<file path="config.mk">
export PLATFORM = asap7
export DESIGN_NAME = ez8_boot_ctrl_flat
export DESIGN_NICKNAME = d
export VERILOG_FILES = /design/src/rtl/ez8_pkg.sv /design/src/rtl/ez8_boot_ctrl_if.sv /design/src/rtl/ez8_byte_assembler.sv /design/src/rtl/ez8_boot_ctrl.sv /design/src/flat_wrapper.sv
export SDC_FILE = /design/constraint.sdc
export NUM_CORES = 1
export LEC_CHECK = 0
export BUFFER_PORTS_ARGS = -buffer_cell BUFx3_ASAP7_75t_R
export CAP_MARGIN = 20
export CORE_UTILIZATION = 60
export CORNER = TC
export DETAILED_ROUTE_END_ITERATION = 10
export HOLD_SLACK_MARGIN = 12.0
export PLACE_DENSITY = 0.95
export SLEW_MARGIN = 20
export SYNTH_ARGS = -nofsm -noshare
export SYNTH_HDL_FRONTEND = slang
export SYNTH_SLANG_ARGS = --single-unit
</file>
<file path="constraint.sdc">
# times in ps, capacitances in fF
create_clock -name clk -period 560 [get_ports clk]
set_input_delay 112 -clock clk [delete_from_list [all_inputs] [get_ports clk]]
set_output_delay 112 -clock clk [all_outputs]
set_load 2 [all_outputs]
</file>
<file path="src/rtl/ez8_pkg.sv">
// Shared types and constants for the EZ8 boot controller: FSM state encoding,
// default bus widths and the byte order used to assemble instruction words.
package ez8_pkg;

    localparam int DEF_ADDR_W  = 12;
    localparam int DEF_INSTR_W = 16;
    localparam int BYTE_W      = 8;
    localparam int CNT_W       = 12;

    // Big-endian stream: the first byte of each word lands in the upper lane.
    localparam int WORD_HI_LANE = 1;
    localparam int WORD_LO_LANE = 0;

    typedef enum logic [3:0] {
        IDLE,
        ADDR_HI,
        ADDR_LO,
        CNT_HI,
        CNT_LO,
        DATA_HI,
        DATA_LO,
        WRITE,
        CPU_RST,
        RUN,
        DONE
    } state_t;

    function automatic logic is_rx_state(input state_t s);
        return s inside {ADDR_HI, ADDR_LO, CNT_HI, CNT_LO, DATA_HI, DATA_LO};
    endfunction

endpackage

</file>
<file path="src/rtl/ez8_boot_ctrl_if.sv">
// Boot byte stream (valid/ready) plus the CPU instruction-memory write port.
// The host/testbench side uses master; the boot controller uses slave.
interface ez8_boot_ctrl_if #(
    parameter int ADDR_W  = ez8_pkg::DEF_ADDR_W,
    parameter int INSTR_W = ez8_pkg::DEF_INSTR_W
);
    logic [7:0]         rx_data;
    logic               rx_valid;
    logic               rx_ready;
    logic [ADDR_W-1:0]  instr_writeaddr;
    logic [INSTR_W-1:0] instr_writedata;
    logic               instr_write_en;

    modport master (
        output rx_data, rx_valid,
        input  rx_ready, instr_writeaddr, instr_writedata, instr_write_en
    );

    modport slave (
        input  rx_data, rx_valid,
        output rx_ready, instr_writeaddr, instr_writedata, instr_write_en
    );
endinterface

</file>
<file path="src/rtl/ez8_byte_assembler.sv">
// Collects a hi byte and a lo byte into one instruction word; word_ready pulses
// for one cycle after the lo byte, while the assembled word is held stable.
module ez8_byte_assembler
    import ez8_pkg::*;
#(
    parameter int INSTR_W = DEF_INSTR_W
) (
    input  logic               clk,
    input  logic               reset_n,
    input  logic [BYTE_W-1:0]  byte_data,
    input  logic               hi_load,
    input  logic               lo_load,
    output logic [INSTR_W-1:0] word,
    output logic               word_ready
);
    localparam int LANES = INSTR_W / BYTE_W;

    logic [LANES-1:0] lane_load;
    logic             word_ready_reg;

    always_comb begin
        lane_load               = '0;
        lane_load[WORD_HI_LANE] = hi_load;
        lane_load[WORD_LO_LANE] = lo_load;
    end

    genvar gi;
    for (gi = 0; gi < LANES; gi++) begin : g_lane
        logic [BYTE_W-1:0] lane_reg;

        always_ff @(posedge clk) begin
            if (!reset_n) begin
                lane_reg <= '0;
            end else if (lane_load[gi]) begin
                lane_reg <= byte_data;
            end
        end

        assign word[gi*BYTE_W +: BYTE_W] = lane_reg;
    end

    always_ff @(posedge clk) begin
        if (!reset_n) begin
            word_ready_reg <= 1'b0;
        end else begin
            word_ready_reg <= lo_load;
        end
    end

    assign word_ready = word_ready_reg;

endmodule

</file>
<file path="src/rtl/ez8_boot_ctrl.sv">
// Boot controller: receives a header and instruction words over a byte stream,
// writes them into CPU instruction memory, then resets and runs the CPU.
module ez8_boot_ctrl
    import ez8_pkg::*;
#(
    parameter int ADDR_W  = DEF_ADDR_W,
    parameter int INSTR_W = DEF_INSTR_W
) (
    input  logic        clk,
    input  logic        reset_n,
    input  logic        start,
    input  logic [15:0] run_cycles,
    input  logic        stop,
    input  logic [7:0]  accum_in,
    output logic        cpu_reset,
    output logic        cpu_pause,
    output logic [7:0]  result,
    output logic        done,
    output logic        busy,
    ez8_boot_ctrl_if.slave bus
);
    state_t             state_reg;
    state_t             state_next;
    logic [ADDR_W-1:0]  addr_reg;
    logic [CNT_W-1:0]   cnt_reg;
    logic [15:0]        budget_reg;
    logic [15:0]        run_cnt_reg;
    logic               first_done_reg;
    logic [7:0]         result_reg;
    logic               rx_ready_reg;
    logic               cpu_reset_reg;
    logic               cpu_pause_reg;
    logic               done_reg;
    logic               busy_reg;

    logic               xfer;
    logic               hdr_cnt_zero;
    logic [INSTR_W-1:0] word;
    logic               word_ready;

    assign xfer         = bus.rx_valid && rx_ready_reg;
    assign hdr_cnt_zero = (cnt_reg[CNT_W-1:8] == '0) && (bus.rx_data == 8'h00);

    ez8_byte_assembler #(
        .INSTR_W (INSTR_W)
    ) u_assembler (
        .clk        (clk),
        .reset_n    (reset_n),
        .byte_data  (bus.rx_data),
        .hi_load    ((state_reg == DATA_HI) && xfer),
        .lo_load    ((state_reg == DATA_LO) && xfer),
        .word       (word),
        .word_ready (word_ready)
    );

    always_comb begin
        state_next = state_reg;
        case (state_reg)
            IDLE, DONE: if (start) state_next = ADDR_HI;
            ADDR_HI:    if (xfer) state_next = ADDR_LO;
            ADDR_LO:    if (xfer) state_next = CNT_HI;
            CNT_HI:     if (xfer) state_next = CNT_LO;
            CNT_LO:     if (xfer) state_next = hdr_cnt_zero ? CPU_RST : DATA_HI;
            DATA_HI:    if (xfer) state_next = DATA_LO;
            DATA_LO:    if (xfer) state_next = WRITE;
            WRITE:      state_next = (cnt_reg == CNT_W'(1)) ? CPU_RST : DATA_HI;
            CPU_RST:    state_next = RUN;
            // stop and budget expiry both lead to DONE, so stop's priority is implicit
            RUN: begin
                if (stop || ((budget_reg != '0) && (run_cnt_reg == budget_reg))) begin
                    state_next = DONE;
                end
            end
            default:    state_next = IDLE;
        endcase
    end

    always_ff @(posedge clk) begin
        if (!reset_n) begin
            state_reg      <= IDLE;
            addr_reg       <= '0;
            cnt_reg        <= '0;
            budget_reg     <= '0;
            run_cnt_reg    <= '0;
            first_done_reg <= 1'b0;
            result_reg     <= '0;
            rx_ready_reg   <= 1'b0;
            cpu_reset_reg  <= 1'b0;
            cpu_pause_reg  <= 1'b1;
            done_reg       <= 1'b0;
            busy_reg       <= 1'b0;
        end else begin
            state_reg      <= state_next;
            rx_ready_reg   <= is_rx_state(state_next);
            cpu_reset_reg  <= (state_next == CPU_RST);
            cpu_pause_reg  <= !(state_next inside {CPU_RST, RUN});
            done_reg       <= (state_next == DONE);
            busy_reg       <= !(state_next inside {IDLE, DONE});
            first_done_reg <= (state_reg == RUN) && (state_next == DONE);

            if (first_done_reg) begin
                result_reg <= accum_in;
            end

            case (state_reg)
                IDLE, DONE: if (start) budget_reg <= run_cycles;
                ADDR_HI:    if (xfer) addr_reg[ADDR_W-1:8] <= bus.rx_data[ADDR_W-9:0];
                ADDR_LO:    if (xfer) addr_reg[7:0] <= bus.rx_data;
                CNT_HI:     if (xfer) cnt_reg[CNT_W-1:8] <= bus.rx_data[CNT_W-9:0];
                CNT_LO:     if (xfer) cnt_reg[7:0] <= bus.rx_data;
                WRITE: begin
                    addr_reg <= addr_reg + ADDR_W'(1);
                    cnt_reg  <= cnt_reg - CNT_W'(1);
                end
                CPU_RST:    run_cnt_reg <= 16'd1;
                RUN:        run_cnt_reg <= run_cnt_reg + 16'd1;
                default: ;
            endcase
        end
    end

    assign bus.rx_ready        = rx_ready_reg;
    assign bus.instr_writeaddr = addr_reg;
    assign bus.instr_writedata = word;
    assign bus.instr_write_en  = word_ready;

    assign cpu_reset = cpu_reset_reg;
    assign cpu_pause = cpu_pause_reg;
    assign result    = result_reg;
    assign done      = done_reg;
    assign busy      = busy_reg;

endmodule

</file>
<file path="src/flat_wrapper.sv">
// flat-port wrapper written by rule: the top's interface ports become plain ports
module ez8_boot_ctrl_flat import ez8_pkg::*;
#(
    parameter int ADDR_W  = DEF_ADDR_W,
    parameter int INSTR_W = DEF_INSTR_W
)
  (clk, reset_n, start, run_cycles, stop, accum_in, cpu_reset, cpu_pause, result, done, busy, bus_rx_data, bus_rx_valid, bus_rx_ready, bus_instr_writeaddr, bus_instr_writedata, bus_instr_write_en);
  ez8_boot_ctrl_if #(.ADDR_W(ADDR_W), .INSTR_W(INSTR_W)) bus_i ();
  input  logic clk;
  input  logic reset_n;
  input  logic start;
  input  logic [15:0] run_cycles;
  input  logic stop;
  input  logic [7:0] accum_in;
  output logic cpu_reset;
  output logic cpu_pause;
  output logic [7:0] result;
  output logic done;
  output logic busy;
  input wire logic [$bits(bus_i.rx_data)-1:0] bus_rx_data;
  input wire logic [$bits(bus_i.rx_valid)-1:0] bus_rx_valid;
  output wire logic [$bits(bus_i.rx_ready)-1:0] bus_rx_ready;
  output wire logic [$bits(bus_i.instr_writeaddr)-1:0] bus_instr_writeaddr;
  output wire logic [$bits(bus_i.instr_writedata)-1:0] bus_instr_writedata;
  output wire logic [$bits(bus_i.instr_write_en)-1:0] bus_instr_write_en;
  assign bus_i.rx_data = bus_rx_data;
  assign bus_i.rx_valid = bus_rx_valid;
  assign bus_rx_ready = bus_i.rx_ready;
  assign bus_instr_writeaddr = bus_i.instr_writeaddr;
  assign bus_instr_writedata = bus_i.instr_writedata;
  assign bus_instr_write_en = bus_i.instr_write_en;
  ez8_boot_ctrl #(.ADDR_W(ADDR_W), .INSTR_W(INSTR_W)) u_core (.clk(clk), .reset_n(reset_n), .start(start), .run_cycles(run_cycles), .stop(stop), .accum_in(accum_in), .cpu_reset(cpu_reset), .cpu_pause(cpu_pause), .result(result), .done(done), .busy(busy), .bus(bus_i));
endmodule
</file>
# Yosys cells after proc, flatten, opt, wreduce, memory -nomap -nowiden
# Cells that the tools add are included.
[op_classes]
addsub = 3
n_eq_ne = 25
mux = 18
reduce_logical = 28
[ops]
columns = ["operator", "count"]
rows = [
  ["$mux 4", 11],
  ["$pmux 4 s10", 1],
  ["$pmux 16 s2", 1],
  ["$pmux 8 s2", 2],
  ["$eq 4x3->1 const B", 7],
  ["$eq 4x4->1 const B", 6],
  ["$add 16x1->16 const B", 1],
  ["$eq 16x16->1", 1],
  ["$eq 4x2->1 const B", 4],
  ["$pmux 4 s2", 2],
  ["$reduce_bool 16->1", 1],
  ["$reduce_bool 2->1", 7],
  ["$add 12x1->12 const B", 1],
  ["$eq 12x1->1 const B", 1],
  ["$logic_not 4->1", 3],
  ["$sub 12x1->12 const B", 1],
  ["$reduce_and 2->1", 5],
  ["$eq 4x1->1 const B", 2],
  ["$logic_not 8->1", 1],
  ["$mux 8", 1],
  ["$ne 2x1->1 const B", 4],
  ["$logic_and 1x1->1", 6],
  ["$reduce_bool 6->1", 1],
  ["$logic_not 1->1", 2],
  ["2 further kinds", 2],
]
[totals]
regBits = 91
in_bits = 37
out_inout_bits = 42
word_cells = 91

# Logic depth before layout (Yosys ltp)
[depth]
ltp_word = 8
mapped_depth = 8
ltp_nobuf = 6

# Cells and area by module
# Synthesis repeated with hierarchy kept, for this count alone.
[hier_totals]
hier_cells = 538
hier_area_um2 = 69.211
[modules_own_cells]
columns = ["mod", "n_inst", "cells_per_inst", "area_each_um2", "seq_area_each_um2"]
rows = [
  ["ez8_boot_ctrl", 1, 452, 58.276, 21.578],
  ["ez8_byte_assembler", 1, 86, 10.935, 4.957],
]

# Worst setup path before layout
# No wires, ideal clock.
[synth_path]
kind = "input -> register"
from = "in bus_rx_valid"
to = "reg u_core.busy_reg (netlist: u_core.busy)"
arrival_ps = 303.8
required_ps = 539.9
setup_slack_ps = 236.1
path_stages = 6
path_buffers = 0
cell_sequence = "INVx1 OR5x1 NAND2x1 AO211x2 OR3x1 OA211x2"
[synth_between]
elab_chain_len = 6
word_cells_on_any_way = 12
classes_between = "1 x eq/ne; 7 x mux; 4 x reduce/logical"
[synth_rtl]
columns = ["element", "line", "text"]
rows = [
  ["start: declaration", "flat_wrapper.sv:21", "input wire logic [$bits(bus_i.rx_valid)-1:0] bus_rx_valid;"],
  ["$logic_and 1x1->1 *", "ez8_boot_ctrl.sv:41", "assign xfer = bus.rx_valid && rx_ready_reg;"],
  ["$mux 4, or another cell as far along", "ez8_boot_ctrl.sv:65", "DATA_LO: if (xfer) state_next = WRITE;"],
  ["$pmux 4 s10 *", "ez8_boot_ctrl.sv:58", "case (state_reg)"],
  ["$eq 4x4->1 or $logic_not 4->1 (tied branches)", "ez8_boot_ctrl.sv:98", "busy_reg <= !(state_next inside {IDLE, DONE});"],
  ["$reduce_bool 2->1 *", "ez8_boot_ctrl.sv:98", ""],
  ["$logic_not 1->1 *", "ez8_boot_ctrl.sv:98", ""],
  ["end signal: assignment", "ez8_boot_ctrl.sv:98", ""],
  ["end: declaration", "ez8_boot_ctrl.sv:34", "logic busy_reg;"],
]
# Mark *: on every way between the ends. The rest lies on a longest branch, timed or not.
# A chain may end at the register's enable or synchronous reset.

# Worst setup path after layout
[layout_path]
from = "reg u_core.state_reg[2]"
to = "reg u_core.cnt_reg[11]"
[layout_between]
elab_chain_len = 3
word_cells_on_any_way = 6
classes_between = "3 x eq/ne; 1 x mux; 2 x reduce/logical"
[layout_rtl]
columns = ["element", "line", "text"]
rows = [
  ["start: declaration", "ez8_boot_ctrl.sv:22", "state_t state_reg;"],
  ["start signal: assignment", "ez8_boot_ctrl.sv:93", "state_reg <= state_next;"],
  ["$eq 4x2->1 or $eq 4x3->1 (tied branches)", "ez8_boot_ctrl.sv:105", "case (state_reg)"],
  ["$ne 2x1->1 (no source line) or $reduce_bool 2->1 (tied branches)", "-", ""],
  ["$reduce_and 2->1 (no source line)", "-", ""],
  ["end signal: indexed assignment", "ez8_boot_ctrl.sv:109", "CNT_HI: if (xfer) cnt_reg[CNT_W-1:8] <= bus.rx_data[CNT_W-9:0];"],
  ["end signal: assignment", "ez8_boot_ctrl.sv:113", "cnt_reg <= cnt_reg - CNT_W'(1);"],
  ["end: declaration", "ez8_boot_ctrl.sv:25", "logic [CNT_W-1:0] cnt_reg;"],
]
# Parallel ways exist; a longest one is shown, timed or not.

==> qor.txt <==
PLACEMENT
------------------------------------------------------------------------------------
Global placer's final weighted congestion .............................        0.570
Total placed cells including tap cells ................................          659
# port buffers ........................................................           78
DPL Wire Length .......................................................       999 um

HOLD PATH
------------------------------------------------------------------------------------
Number of cells on the worst hold path ................................            2
Endpoint of the worst hold path ....................................... u_core.result[5]
Worst min-delay path class ............................................    in -> reg
Worst hold path startpoint ............................................  accum_in[5]

SETUP PATH
------------------------------------------------------------------------------------
Category of the most critical setup path ..............................   reg -> reg
Required time of the critical path ....................................       613 ps
Most frequent CP cell .................................................       AND3x1
Critical Path, Cell by Cell ........................................... INVx1 > AND3x1 > BUFx3 > AND3x1 > AO22x1 > AO21x1 > AND2x2
Register-to-Register Setup Slack ......................................       170 ps
Crit Path Max Fanout ..................................................           15
Endpoint class of the critical path ...................................         flop
Critical path startpoint category .....................................         flop
Crit path arrival time ................................................       443 ps
Worst R2R Start ....................................................... u_core.state_reg[2]
R2R cell count ........................................................            7
Worst r2r dst ......................................................... u_core.cnt_reg[11]
CP max stage cell .....................................................     DFFHQNx1
Critical path startpoint .............................................. u_core.state_reg[2]
Stage delay of the slowest cell on the critical path ..................        94 ps

FINAL LAYOUT
------------------------------------------------------------------------------------
Total Nets Final ......................................................          629
Layout cell share with drive strength beyond 1 ........................        39.0%
Antenna Cells .........................................................            0
Fill cell count .......................................................          529
Filler-free cell count of the finished design .........................          675
Signed area change from the synthesized netlist to the final layout ...        13.9%

DETAILED ROUTING
------------------------------------------------------------------------------------
1st-pass router iterations ............................................            4
Via total after detailed routing ......................................         5145
Remaining DRCs ........................................................            0
Post-Route WL .........................................................      1380 um
DR iter-0 viols .......................................................          202
Post-DRT Antenna Nets .................................................            0
Mean routed wirelength per cell .......................................      2.04 um
Vias per inst .........................................................         7.62

STA
------------------------------------------------------------------------------------
Peak clock frequency supported by timing ..............................     2.56 GHz
Post-Route Hold Slack .................................................      73.1 ps
Final slew viol count .................................................            0
Headroom to the max-slew limit ........................................        49.4%
Setup skew after layout ...............................................      4.25 ps
Transition time of the tightest slew-check pin ........................       162 ps
Hold violation total from the final report ............................            0
Finish-stage setup viols ..............................................            0
Setup repair after global routing missed its margin ...................        false
Final period utilization ..............................................        69.6%
Min Clock Period, post-route ..........................................       390 ps
Final TNS setup .......................................................         0 ps

CLOCK TREE
------------------------------------------------------------------------------------
Count of instances resized after the clock tree is built ..............            0
CTS tree ..............................................................         done
Number of buffers inserted for hold repair after clock tree synthesis .            0
Clk sinks .............................................................           91
Clock-pin transition on the worst setup and hold timing paths .........        28 ps
Worst skew pair latency ...............................................        65 ps
Clock Tree Buf Depth ..................................................            2
Level count of the clock H-tree .......................................            3
Count of buffers added by post-CTS timing repair for setup ............            0
Cts bufs inserted .....................................................            9
Root Buffer Master ....................................................        BUFx4

SYNTH
------------------------------------------------------------------------------------
Largest area contributor in the synthesized netlist ...................     DFFHQNx1
Share of flip-flops with an asynchronous set or reset .................           0%
Most common cell in the synthesized netlist ...........................     DFFHQNx1
Share of the synthesized area in the top cell type ....................        38.8%
Syn_nets ..............................................................          569
Top cells by area in the synthesized netlist .......................... DFFHQNx1, OA211x2, NAND2x1
Most instantiated cells after synthesis ............................... DFFHQNx1, INVx1, NAND2x1
Dominant register cell in the synthesized netlist .....................     DFFHQNx1
Number of storage elements in the synthesis netlist ...................           91
Distinct cell type count after synthesis ..............................           31
Share of synthesized area occupied by flip-flops and latches ..........        38.8%
Yosys synthesis warning count .........................................            1
Avg Inst Size Synth ...................................................   0.128 um^2
Number of instances in the synthesized netlist ........................          532
Synthesized area ......................................................    68.4 um^2

FLOORPLAN
------------------------------------------------------------------------------------
Die footprint .........................................................     161 um^2
Core Region ...........................................................     112 um^2
Horizontal extent of the die ..........................................      12.7 um
Starting density of the core ..........................................        61.0%
Standard-cell rows ....................................................           39
IO Pins ...............................................................           79
Die Y .................................................................      12.7 um

JOB
------------------------------------------------------------------------------------
Max Cap Viol ..........................................................            0

PWR
------------------------------------------------------------------------------------
Leak ..................................................................    0.0787 uW
Pwr dens .............................................................. 5080 mW/mm^2
Highest ir drop seen on vdd ...........................................    0.00350 V

GLOBAL ROUTE
------------------------------------------------------------------------------------
Total routing usage reported by global routing ........................        10.4%
Vias in the first global route ........................................         4662
Aggregate global routing overflow .....................................            0
Maximum number of pins on one net before global-route repair ..........           76
Global-route wire length before repair ................................      2230 um

RUN STATUS
------------------------------------------------------------------------------------
Outcome ............................................................... complete, no violations

-- final cells by class --
cell class	instances	area (um^2)	area share, %
multi-input combinational	351	36.9	47.4
tap	78	2.27	2.92
clock inverter	2	0.190	0.244
sequential	91	26.5	34.1
inverter	58	2.55	3.28
timing repair buffer	81	7.09	9.10
clock buffer	14	2.32	2.98
-- metrics by stage --
step	worst slack [ps]	instance area [um^2]	utilization [%]	power (uW)
after global placement	190	75.3	67.2	250
after global routing	157	77.8	69.5	403
after detailed placement	179	75.3	67.2	251
after floorplan	236	68.4	-	240
final	170	77.8	69.5	395
after CTS	178	77.8	69.5	395
-- power breakdown --
part           internal, uW  switching [uW]  total [uW]
registers               197            5.87         203
logic                  22.2            17.8        40.0
clock network          84.5            67.5         152
total                   304            91.2         395
-- cells by family (layout without fill, tap and decap cells) --
logic type / count (synthesis) / after routing / share of synthesized area [%]
DFF: 91 / 91 / 38.8
xor gates and xnor gates: 23 / 23 / 5.40
buffers and inverters: 90 / 155 / 7.23
and+or+nand+nor: 180 / 180 / 24.2
AOI/OAI and AO/OA: 148 / 148 / 24.4
-- how the worst max path moves through the flow --
stage / to / slack, ps
after CTS: u_core.cnt_reg[10] / 178
final: u_core.cnt_reg[11] / 170
after global placement: u_core.cnt_reg[11] / 190
after global routing: u_core.cnt_reg[10] / 157
after detailed placement: u_core.cnt_reg[10] / 179
after floorplan: u_core.busy / 236
-- cells in the final DEF, fill, tap and decap left out, types with 5 or more instances in the layout --
cell,Yosys,final
AO21x1,22,22
NOR2x1,21,21
AO32x1,12,12
AND4x1,8,8
AO22x1,8,8
BUFx3,2,81
OR4x1,21,21
OR5x1,5,5
AND3x1,23,23
OA211x2,45,45
AND2x2,24,24
XOR2x2,22,22
NAND2x1,57,57
BUFx4,1,9
INVx1,57,57
DFFHQNx1,91,91
AOI21x1,13,13
OR3x1,12,12
OA21x2,37,37
-- worst max-delay path, delay by kind of cell, from the launching register on --
family | cells | cell delay [ps]
buffers and inverters | 2 | 98
AO/OA/AOI/OAI | 2 | 47
flip-flops | 1 | 94
AND/OR/NAND/NOR | 3 | 134
-- layer usage --
metal | routed length (um) | track usage [%] | vias up
M1 | - | - | 1986
M2 | 513 | 25.4 | 2703
M3 | 652 | 19.7 | 405
M4 | 164 | 2.85 | 51
M5 | 45 | 2.99 | 0
M6 | 0 | 0 | 0
M7 | 0 | 0 | -
Note: power is estimated with default switching activity, not from simulation.
